File: src/rtl/id_ex_stage_pkg.sv
// Shared definitions for the ID/EX stage: control bundle layout and
// bubble encoding, plus the per-edge action type used by the stage.
package id_ex_stage_pkg;

    localparam int CTRL_W = 15;

    // Bit positions inside the packed control bundle
    localparam int C_REGDST   = 14;
    localparam int C_ALUSRC   = 13;
    localparam int C_MEMTOREG = 12;
    localparam int C_REGWRITE = 11;
    localparam int C_MEMREAD  = 10;
    localparam int C_MEMWRITE = 9;
    localparam int C_BRANCH   = 8;
    localparam int C_ALUOP_HI = 7;
    localparam int C_ALUOP_LO = 5;
    localparam int C_JUMP     = 4;
    localparam int C_JR       = 3;
    localparam int C_JAL      = 2;
    localparam int C_BNE      = 1;
    localparam int C_SLIDE    = 0;

    // All-zero bundle: no write, no memory access, no control transfer
    localparam logic [CTRL_W-1:0] CTRL_BUBBLE = '0;

    typedef enum logic [1:0] {
        ACT_CAPTURE,
        ACT_FLUSH,
        ACT_HOLD,
        ACT_STALL
    } act_e;

    function automatic logic is_bubble_act(act_e a);
        return (a == ACT_FLUSH) || (a == ACT_STALL);
    endfunction

endpackage

File: src/rtl/id_ex_stage_hazard.sv
// Load-use hazard detector (pure combinational).
// Ports: ex_valid_i/ex_memread_i/ex_rt_i describe EX; id_* describe ID;
//        haz_o is high when ID reads the register a load in EX writes.
module hazard_detect #(
    parameter int RW = 5
) (
    input  logic          ex_valid_i,
    input  logic          ex_memread_i,
    input  logic [RW-1:0] ex_rt_i,
    input  logic          id_valid_i,
    input  logic          id_uses_rt_i,
    input  logic [RW-1:0] id_rs_i,
    input  logic [RW-1:0] id_rt_i,
    output logic          haz_o
);

    logic rs_hit;
    logic rt_hit;

    assign rs_hit = (ex_rt_i == id_rs_i);
    assign rt_hit = id_uses_rt_i & (ex_rt_i == id_rt_i);

    // $0 is hardwired, so a load targeting it never creates a dependency
    assign haz_o = ex_valid_i & ex_memread_i & (ex_rt_i != '0)
                 & (rs_hit | rt_hit) & id_valid_i;

endmodule

File: src/rtl/id_ex_stage.sv
// ID/EX pipeline register with load-use bubble insertion and flush.
// Ports: clk, rstn (async low); hold_i freezes all state; flush_i squashes
//   ID; id_* are decoder outputs; ex_* are their registered copies with
//   ex_valid_o; stall_o freezes PC and IF/ID. With ID_EX_PERF_CNT_EN
//   defined, bubble_cnt_o counts inserted bubbles (wrapping, 32 bit).
module id_ex_stage
    import id_ex_stage_pkg::*;
#(
    parameter int DW = 32,
    parameter int RW = 5
) (
    input  logic              clk,
    input  logic              rstn,
    input  logic              hold_i,
    input  logic              flush_i,
    input  logic              id_valid_i,
    input  logic [CTRL_W-1:0] id_ctrl_i,
    input  logic              id_uses_rt_i,
    input  logic [RW-1:0]     id_rs_i,
    input  logic [RW-1:0]     id_rt_i,
    input  logic [RW-1:0]     id_rd_i,
    input  logic [DW-1:0]     id_rd1_i,
    input  logic [DW-1:0]     id_rd2_i,
    input  logic [DW-1:0]     id_imm_i,
    input  logic [4:0]        id_shamt_i,
    input  logic [DW-1:0]     id_pc4_i,
    output logic              ex_valid_o,
    output logic [CTRL_W-1:0] ex_ctrl_o,
    output logic              ex_uses_rt_o,
    output logic [RW-1:0]     ex_rs_o,
    output logic [RW-1:0]     ex_rt_o,
    output logic [RW-1:0]     ex_rd_o,
    output logic [DW-1:0]     ex_rd1_o,
    output logic [DW-1:0]     ex_rd2_o,
    output logic [DW-1:0]     ex_imm_o,
    output logic [4:0]        ex_shamt_o,
    output logic [DW-1:0]     ex_pc4_o,
`ifdef ID_EX_PERF_CNT_EN
    output logic [31:0]       bubble_cnt_o,
`endif
    output logic              stall_o
);

    localparam int PW = 1 + 3*RW + 4*DW + 5;

    logic              valid_q, valid_d;
    logic [CTRL_W-1:0] ctrl_q, ctrl_d;
    logic [PW-1:0]     pay_q, pay_d, pay_in;
    logic              haz;
    act_e              act;

    // Operand/index payload travels as one flat vector
    assign pay_in = {id_uses_rt_i, id_rs_i, id_rt_i, id_rd_i,
                     id_rd1_i, id_rd2_i, id_imm_i, id_shamt_i, id_pc4_i};

    assign {ex_uses_rt_o, ex_rs_o, ex_rt_o, ex_rd_o,
            ex_rd1_o, ex_rd2_o, ex_imm_o, ex_shamt_o, ex_pc4_o} = pay_q;
    assign ex_valid_o = valid_q;
    assign ex_ctrl_o  = ctrl_q;

    hazard_detect #(.RW(RW)) u_hazard_detect (
        .ex_valid_i   (valid_q),
        .ex_memread_i (ctrl_q[C_MEMREAD]),
        .ex_rt_i      (ex_rt_o),
        .id_valid_i   (id_valid_i),
        .id_uses_rt_i (id_uses_rt_i),
        .id_rs_i      (id_rs_i),
        .id_rt_i      (id_rt_i),
        .haz_o        (haz)
    );

    // Flush outranks hold, which outranks the load-use bubble
    always_comb begin
        act = ACT_CAPTURE;
        if (flush_i)     act = ACT_FLUSH;
        else if (hold_i) act = ACT_HOLD;
        else if (haz)    act = ACT_STALL;
    end

    assign stall_o = haz & ~flush_i & ~hold_i;

    always_comb begin
        valid_d = valid_q;
        ctrl_d  = ctrl_q;
        pay_d   = pay_q;
        unique case (act)
            ACT_FLUSH, ACT_STALL: begin
                valid_d = 1'b0;
                ctrl_d  = CTRL_BUBBLE;
                pay_d   = '0;
            end
            ACT_HOLD: begin
                valid_d = valid_q;
            end
            default: begin
                valid_d = id_valid_i;
                ctrl_d  = id_valid_i ? id_ctrl_i : CTRL_BUBBLE;
                pay_d   = pay_in;
            end
        endcase
    end

    always_ff @(posedge clk or negedge rstn) begin
        if (!rstn) begin
            valid_q <= 1'b0;
            ctrl_q  <= CTRL_BUBBLE;
            pay_q   <= '0;
        end else begin
            valid_q <= valid_d;
            ctrl_q  <= ctrl_d;
            pay_q   <= pay_d;
        end
    end

`ifdef ID_EX_PERF_CNT_EN
    logic [31:0] cnt_q, cnt_d;

    assign cnt_d = is_bubble_act(act) ? cnt_q + 32'd1 : cnt_q;

    always_ff @(posedge clk or negedge rstn) begin
        if (!rstn) cnt_q <= '0;
        else       cnt_q <= cnt_d;
    end

    assign bubble_cnt_o = cnt_q;
`endif

endmodule

File: config.mk
export PLATFORM = ihp-sg13g2
export DESIGN_NAME = id_ex_stage
export DESIGN_NICKNAME = d
export VERILOG_FILES = /design/src/rtl/id_ex_stage_pkg.sv /design/src/rtl/id_ex_stage_hazard.sv /design/src/rtl/id_ex_stage.sv
export SDC_FILE = /design/constraint.sdc
export NUM_CORES = 1
export LEC_CHECK = 0
export BUFFER_PORTS_ARGS = -buffer_cell sg13g2_buf_2
export CORE_MARGIN = 20
export CORE_UTILIZATION = 45
export DETAILED_ROUTE_END_ITERATION = 10
export GPL_ROUTABILITY_DRIVEN = 1
export HOLD_SLACK_MARGIN = 0.15
export PLACE_DENSITY = 0.84
export SETUP_SLACK_MARGIN = 0.02
export SYNTH_ARGS = -nofsm -noshare
export SYNTH_HDL_FRONTEND = slang
export SYNTH_HIERARCHICAL = 1
export SYNTH_SLANG_ARGS = --single-unit
export TNS_END_PERCENT = 50
File: constraint.sdc
create_clock -name clk -period 2.5 [get_ports clk]
set_input_delay 0.5 -clock clk [delete_from_list [all_inputs] [get_ports clk]]
set_output_delay 0.5 -clock clk [all_outputs]
set_load 0.05 [all_outputs]
---- Word-level counts from Yosys, hierarchy flattened ----
Index checks and enable logic that the tools add are counted.
storage, ports and cells
  flip-flop bits (word level) ............. 165
  input port bits ......................... 169
  output and inout bits ................... 166
  word-level logic and storage cells ...... 27
operators by class
  equal/unequal tests ..................... 5
  multiplexer cells ....................... 7
  bitwise gates (word level) .............. 10
  reductions and logical operators ........ 2
operators by type and width
  operator              number
  $pmux W149 S2         1
  $pmux W15 S2          1
  $mux W15              1
  $eq A5 B5 Y1          2
  $and A1 B1 Y1         7
  $mux W2               3
  $reduce_bool A5 Y1    1
  $eq A2 B2 Y1 const B  2
  $eq A2 B1 Y1 const B  1
  $not A1 Y1            2
  $pmux W1 S2           1
  $reduce_or A2 Y1      1
  $or A1 B1 Y1          1

---- Longest topological paths before layout ----
Gate-level depths: netlist (run 1).
  depth in word-level cells ............... 11
  depth in mapped cells ................... 10
  depth with buffers taken out ............ 7

---- By module ----
The synthesis (run 1) kept the hierarchy.
by module, submodules not included
  module         instances  cells an instance  area each (µm²)  sequential area each (µm²)
  id_ex_stage    1          573                11961.6          8083.2
  hazard_detect  1          18                 234.1            0.0

---- Least setup slack after synthesis (run 1) ----
Ideal clock, no wire load.
  path type ............................... in2out
  start ................................... input port id_rt_i[3]
  end ..................................... output port stall_o
  arrival time ............................ 1.546 ns
  required time ........................... 2.000 ns
  setup slack ............................. 0.454 ns
  cell stages on the path ................. 6
  buffers on the path ..................... 0
  path through ............................ xor2_1 > nor4_2 > nand3_1 > a21oi_1 > inv_1 > nor3_1
between the ends
  word-level cells in the longest chain between the ends .. 7
ends and longest elaborated chain
  item                        RTL line                  source
  from (decl)                 id_ex_stage.sv:20         input logic [RW-1:0] id_rt_i,
  $eq A5 B5 Y1                id_ex_stage_hazard.sv:21  assign rt_hit = id_uses_rt_i & (ex_rt_i == id_rt_i);
  $and A1 B1 Y1               id_ex_stage_hazard.sv:21
  $or A1 B1 Y1                id_ex_stage_hazard.sv:25  & (rs_hit | rt_hit) & id_valid_i;
  $and A1 B1 Y1 (2 in a row)  id_ex_stage_hazard.sv:25
  net haz                     id_ex_stage.sv:49         logic haz;
  $and A1 B1 Y1 (2 in a row)  id_ex_stage.sv:80         assign stall_o = haz & ~flush_i & ~hold_i;
  to (decl)                   id_ex_stage.sv:41         output logic stall_o
The timed path passes the listed nets, and every way through them passes these cells.

---- Final worst setup path (run 1) ----
  start ................................... register pay_q[141]
  end ..................................... output port stall_o
between the ends
  word-level cells in the longest chain between the ends .. 7
  elaborated cells between the ends (all ways) .. 10
  classes of those cells .................. 2 x eq/ne; 7 x bitwise; 1 x reduce/logical
ends and longest elaborated chain
  item                            RTL line                  source
  from (decl)                     id_ex_stage.sv:48         logic [PW-1:0] pay_q, pay_d, pay_in;
  from (signal assigned)          id_ex_stage.sv:111        pay_q <= pay_d;
  $eq A5 B5 Y1                    id_ex_stage_hazard.sv:21
  $and A1 B1 Y1                   id_ex_stage_hazard.sv:21
  $or A1 B1 Y1                    id_ex_stage_hazard.sv:25
  $and A1 B1 Y1 (*) (2 in a row)  id_ex_stage_hazard.sv:25
  net haz                         id_ex_stage.sv:49
  $and A1 B1 Y1 (*) (2 in a row)  id_ex_stage.sv:80
Mark *: on every way through the listed nets, which the timed path passes. The rest lies on a longest branch.

==> impl_metrics.py, run 1 <==
metrics = {
    "worst_setup_path": {
        "cp_cell_sequence": "xor2_1 -> nor4_2 -> nand3_1 -> a21oi_1 -> inv_1 -> nor3_1 -> buf_2",
        "r2r-end": "pay_q[5]",
        "r2r_start": "pay_q[141]",
        "crit_path_end_kind": "output port",
        "required_ns": 2.00,
        "cp_top_family": "simple AND/OR/NAND/NOR gates",
        "r2r_cells": 10,
        "critical_path_arrival_ns": 1.56,
        "cp_max_fo": 5,
        "cp_slowest_cell": "dfrbpq_1",
        "cp_slowest_stage_delay_ns": 0.23,
        "path_class": "reg -> out",
        "path_buf_inv": 2,
        "r2r_setup_slack_ns": 0.78,
        "crit_path_start_kind": "flop",
    },
    "cells_and_area": {
        "n_antenna_cell": 0,
        "fin_area_um2": 16870,
        "nets": 1198,
        "syn2layout_area_growth_pct": 38.29,
        "fillers": 1243,
        "seqCellArea_um2": 8083,
        "multi_input_area_um2": 3404,
        "drive_above_1_share_pct": 37.89,
    },
    "run_status": {
        "violations": "fanout limit",
        "outcome": "finished, violations left",
    },
    "synth": {
        "syn_inst": 591,
        "syn_area_um2": 12200,
        "seq_area_frac_synth_pct": 66.28,
        "ys_ff_latch": 165,
        "yosys_warnings": 4,
        "synth_area_per_cell_um2": 20.65,
        "synth_nets": 760,
        "synth.distinct_cells": 22,
    },
    "sta": {
        "setup_tns_ns": 0,
        "tightest_slew_ns": 0.2481,
        "hold_violations": 0,
        "drv_fanout": 1,
        "clock.fmax_ghz": 0.4859,
        "min_period_ns": 2.058,
        "rsz0062_at_grt": "false",
        "fin_skew_ns": 0.004543,
        "drv_slew": 0,
        "hold_ws_ns": 0.3147,
        "slew_headroom_pct": 90.10,
        "final.period_utilization_pct": 82.32,
        "setup_viol": 0,
    },
    "floorplan": {
        "initial_utilization_pct": 46.82,
        "die_y_um": 204.7,
        "ios": 335,
        "fp.dieArea_um2": 41890,
        "core-area_um2": 26060,
        "rows": 42,
        "die_width_um": 204.7,
        "tapCellCount": 0,
    },
    "detailed_routing": {
        "via_per_inst": 5.930,
        "vias": 6120,
        "ant_nets": 0,
        "drtPass1Iterations": 4,
        "drtIter0Drc": 326,
        "wl_per_cell_um": 31.39,
        "route.detailed.drc": 0,
        "wl_um": 32390,
    },
    "place": {
        "portBuffers": 334,
        "dpl_cell_area_um2": 15340,
        "hpwl_um": 26360,
        "routabilityCongestion": 0.6089,
    },
    "cts": {
        "cts.htree.levels": 5,
        "clock-sinks": 165,
        "clk_transition_reported_paths_ns": 0.03,
        "cts_resized": 0,
        "ctsLongestPathBuffers": 3,
        "cts_tree": "done",
        "cts_hold_buf": 0,
        "cts_made_buffers": 49,
        "cts-root-buf": "buf_8",
        "insertion_delay_ns": 0.36,
        "cts_setup_buffers": 0,
    },
    "global_route": {
        "grt_first_pass_wirelength_um": 47840,
        "antenna_found_initial": 0,
        "grtUsageTotal_pct": 10.01,
        "grt_pass1_vias": 6436,
        "grt_max_degree": 17,
        "grt-ovfl-total": 0,
    },
    "power_and_ir_drop": {
        "irDropWorstVdd_mv": 5.806,
        "p_leak_uw": 0.7098,
        "powerDensity_nw_per_um2": 426.4,
    },
    "run": {
        "max_cap_viol_count": 0,
    },
    "min_path": {
        "hold_depth": 3,
        "hold_path.startpoint": "id_pc4_i[27]",
        "hp-class": "in -> reg",
        "whs_endpoint": "pay_q[27]",
    },
}
-- how the worst max path moves through the flow --
stage	cells after the start	slack (ns)	end	from
5_1_grt	7	0.35	stall_o	pay_q[141]
3_5_place_dp	11	0.51	pay_q[21]	id_rt_i[3]
3_3_place_gp	8	0.54	stall_o	id_rt_i[3]
2_1_floorplan	6	0.45	stall_o	id_rt_i[3]
4_1_cts	7	0.45	stall_o	pay_q[141]
6_report	7	0.44	stall_o	pay_q[141]
-- report_power, final --
| part | internal, uW | total (uW) | switching (uW) |
|---|---|---|---|
| Clock | 1900 | 2740 | 838 |
| Sequential | 3730 | 3780 | 49.4 |
| Combinational | 225 | 679 | 454 |
-- cells in the final DEF (no fill, tap or decap), drive strengths merged --
master  count
a21oi       2
a22oi     164
buf       494
dfrbpq    165
inv         6
nand2       1
nand2b      2
nand3       2
nand4       1
nor2      165
nor2b      16
nor3        2
nor4        2
xnor2       3
xor2        7
-- flip-flops by register name, summed over array words and instances, names as in the netlist --
signal      flops
ex_ctrl_o      15
ex_valid_o      1
pay_q         149
-- cells by family after synthesis --
family | after synthesis | share of synthesized area (%)
simple gates | 191 | 11.93
compound gates | 166 | 14.74
flops | 165 | 66.28
buf+inv | 59 | 5.862
xor+xnor | 10 | 1.190
-- layout make-up --
| class | count | share of cell area (%) |
|---|---|---|
| sequential | 165 | 47.90 |
| timing repair buffer | 445 | 22.82 |
| multi-input combinational | 367 | 20.17 |
| clock buffer | 49 | 8.914 |
| clock inverter | 5 | 0.1613 |
| inverter | 1 | 0.03226 |
-- synthesized netlist by cell type (all sizes together) --
| library cell | n | area (um2) |
|---|---|---|
| a21oi | 2 | 18.14 |
| a22oi | 164 | 1779 |
| buf | 58 | 709.4 |
| dfrbpq | 165 | 8083 |
| inv | 1 | 5.443 |
| nand2 | 1 | 7.258 |
| nand2b | 2 | 18.14 |
| nand3 | 2 | 18.14 |
| nand4 | 1 | 10.89 |
| nor2 | 165 | 1201 |
| nor2b | 16 | 148.8 |
| nor3 | 2 | 18.14 |
| nor4 | 2 | 32.66 |
| xnor2 | 3 | 43.55 |
| xor2 | 7 | 101.6 |
-- metrics by stage --
stage          total power, uW  worst slack, ns  std cells  utilization, %
2_1_floorplan             4196           0.4542        591               -
3_3_place_gp              4465           0.5446        978           58.87
3_5_place_dp              4479           0.5091        978           58.87
4_1_cts                   7222           0.4468       1032           64.75
5_1_grt                   7398           0.3479       1032           64.75
6_report                  7195           0.4420       1032           64.75
-- worst reg2reg max path, stage delays in order, from the launching register on --
cell      delay (ns)
dfrbpq_1        0.23
xor2_1          0.14
nor4_2          0.16
nand3_1         0.11
a21oi_1         0.21
nor2_2          0.13
buf_4           0.12
buf_1           0.13
buf_1           0.17
a22oi_1         0.14
nor2_1          0.06
-- routing by layer --
layer   wire length, um  vias to the layer above  GRT usage (%)
Metal1                -                     3130              -
Metal2            16820                     2856          24.76
Metal3            14420                      134          15.92
Metal4             1158                        0         0.3898
Metal5                0                        -              0
(Power assumes the default switching activity.)
==> run 2: changes to the inputs <==
- ABC_AREA: not set -> 1
- PLACE_DENSITY: 0.84 -> 0.83
- clock period: 2.5 -> 2.05 ns (I/O delays scaled with it)
==> impl_metrics.py, run 2 <==
metrics = {
    "sta": {
        "slew_headroom_pct": 89.80,
        "drv_fanout": 1,
        "rsz0062_at_grt": "false",
        "fin_skew_ns": 0.004052,
        "hold_violations": 0,
        "min_period_ns": 1.793,
        "clock.fmax_ghz": 0.5578,
        "drv_slew": 0,
        "setup_tns_ns": 0,
        "final.period_utilization_pct": 87.45,
        "tightest_slew_ns": 0.2558,
        "setup_viol": 0,
    },
    "place": {
        "hpwl_um": 28230,
        "routabilityCongestion": 0.6377,
        "dpl.cell_count": 1165,
        "portBuffers": 334,
    },
    "synth": {
        "syn_inst": 755,
        "ys.flop_type": "dfrbpq_1",
        "synth_nets": 924,
        "yosys-top-cells-count": "nand2_1, nand3_1, dfrbpq_1",
        "seq_area_frac_synth_pct": 62.83,
        "yosys.area.top_type": "dfrbpq_1",
        "yosysTopAreaCellShare_pct": 62.83,
        "synth_area_leaders": "dfrbpq_1, nand2_1, nand3_1",
        "synth_area_per_cell_um2": 17.04,
        "synth_most_common_cell": "nand2_1",
        "ys_ff_latch": 165,
        "synth.distinct_cells": 20,
        "yosys_warnings": 4,
        "syn_area_um2": 12870,
    },
    "cts": {
        "cts_tree": "done",
        "cts_resized": 0,
        "cts_setup_buffers": 0,
        "cts-root-buf": "buf_8",
        "insertion_delay_ns": 0.37,
        "clock-sinks": 165,
        "clk_transition_reported_paths_ns": 0.03,
        "cts_made_buffers": 49,
        "cts_hold_buf": 0,
        "ctsLongestPathBuffers": 3,
        "cts.htree.levels": 5,
    },
    "floorplan": {
        "ios": 335,
        "rows": 44,
        "die_y_um": 209.1,
        "die_width_um": 209.1,
        "initial_utilization_pct": 45.91,
        "core-area_um2": 28020,
        "fp.dieArea_um2": 43720,
        "tapCellCount": 0,
    },
    "worst_setup_path": {
        "cp_slowest_stage_delay_ns": 0.28,
        "path_buf_inv": 2,
        "r2r_start": "pay_q[141]",
        "required_ns": 1.64,
        "cp_top_family": "simple AND/OR/NAND/NOR gates",
        "startpoint": "pay_q[141]",
        "cp_slowest_cell": "dfrbpq_1",
        "path_class": "reg -> out",
        "crit_path_end_kind": "output port",
        "cp_cell_sequence": "xnor2_1 -> nand2_1 -> nor2b_2 -> nand2_2 -> a21oi_2 -> inv_1 -> nor3_1 -> buf_2",
        "cp_max_fo": 6,
        "critical_path_arrival_ns": 1.38,
        "crit_path_start_kind": "flop",
    },
    "power_and_ir_drop": {
        "powerDensity_nw_per_um2": 493.9,
        "irDropWorstVdd_mv": 9.761,
        "finalPower_uw": 8868,
        "p_leak_uw": 0.7723,
    },
    "min_path": {
        "hp-class": "in -> reg",
        "hold_path.startpoint": "id_rd2_i[29]",
    },
    "cells_and_area": {
        "nets": 1385,
        "fin_cells": 1219,
        "largest_register_ff_count": 149,
        "top_register": "pay_q",
        "final_cell_mix": "nand2_1, buf_2, nand3_1",
        "syn2layout_area_growth_pct": 39.54,
        "n_antenna_cell": 0,
        "drive_above_1_share_pct": 32.98,
    },
    "run_status": {
        "outcome": "finished, violations left",
        "violations": "fanout limit",
    },
    "detailed_routing": {
        "via_per_inst": 5.618,
        "drtPass1Iterations": 4,
        "route.detailed.drc": 0,
        "wl_um": 35720,
        "drtIter0Drc": 399,
        "vias": 6848,
        "wl_per_cell_um": 29.30,
        "ant_nets": 0,
    },
    "global_route": {
        "grt_max_degree": 17,
        "grtUsageTotal_pct": 10.73,
        "antenna_found_initial": 0,
        "grt-ovfl-total": 0,
        "grt_pass1_vias": 7027,
        "grt_first_pass_wirelength_um": 52760,
    },
    "run": {
        "max_cap_viol_count": 0,
    },
}
## run 2: cell types whose count changed in the layout (fill, tap and decap cells not counted), moves of 2 or more
cell     before  now
inv_1         6    9
nand3_1       2  166
a21oi_1       2    0
buf_2       338  340
a22oi_1     164    0
nor2b_1      15    1
nor2_1      164    6
a21oi_2       0    2
buf_8        33   37
nand2_1       1  340
xor2_1        7    3
buf_1       106  118
## run 2: cell type report
type / count / area (um2)
Inverter: 6 / 39.92
Sequential cell: 165 / 8083
Timing Repair Buffer: 464 / 4064
Clock buffer: 49 / 1504
Multi-Input combinational cell: 530 / 4235
Clock inverter: 5 / 27.22
Fill cell: 1359 / 10070
## run 2: worst paths after layout
kind | endpoint | slack (ns) | depth (start not counted)
max in group asynchronous | pay_q[42] | 1.10 | 4
hold / removal | pay_q[98] | 0.21 | 3
min in group asynchronous | pay_q[3] | 0.33 | 1
setup reg to reg | pay_q[91] | 0.42 | 12
setup / recovery | stall_o | 0.26 | 8
hold reg to reg | pay_q[134] | 0.29 | 2
## run 2: stage by stage
step,setup slack [ns],hold slack (ns),instance area (um2),utilization [%]
global placement,0.4018,0.2800,16410,58.58
finish,0.2572,0.2076,17950,64.07
CTS,0.2624,0.1853,17950,64.07
floorplan,0.3518,0.4191,12870,-
global route,0.1600,0.1777,17950,64.07
detailed placement,0.2063,0.2828,16420,58.61
## run 2: tightest hold or removal path: stages
cell     delay [ns]
buf_2          0.06
nand3_1        0.04
nand2_1        0.04
## run 2: kinds of logic after synthesis
kind of cell    Yosys count  share of synthesized area, %
compound gates            3                        0.3244
xor+xnor                  6                        0.6769
buf+inv                  60                         4.259
flops                   165                         62.83
simple gates            521                         31.91
## run 2: where the power goes
part | total [uW] | switching [uW] | internal, uW
clock | 3380 | 1060 | 2320
sequential | 4630 | 64.3 | 4560
combinational | 858 | 582 | 275
total | 8870 | 1710 | 7160
## run 2: layer usage
metal / vias up / global-route usage (%) / wire length (um)
Metal1: 3496 / - / -
Metal2: 3186 / 26.05 / 18010
Metal3: 164 / 17.53 / 16660
Metal4: 2 / 0.2821 / 1050
Metal5: - / 0 / 1
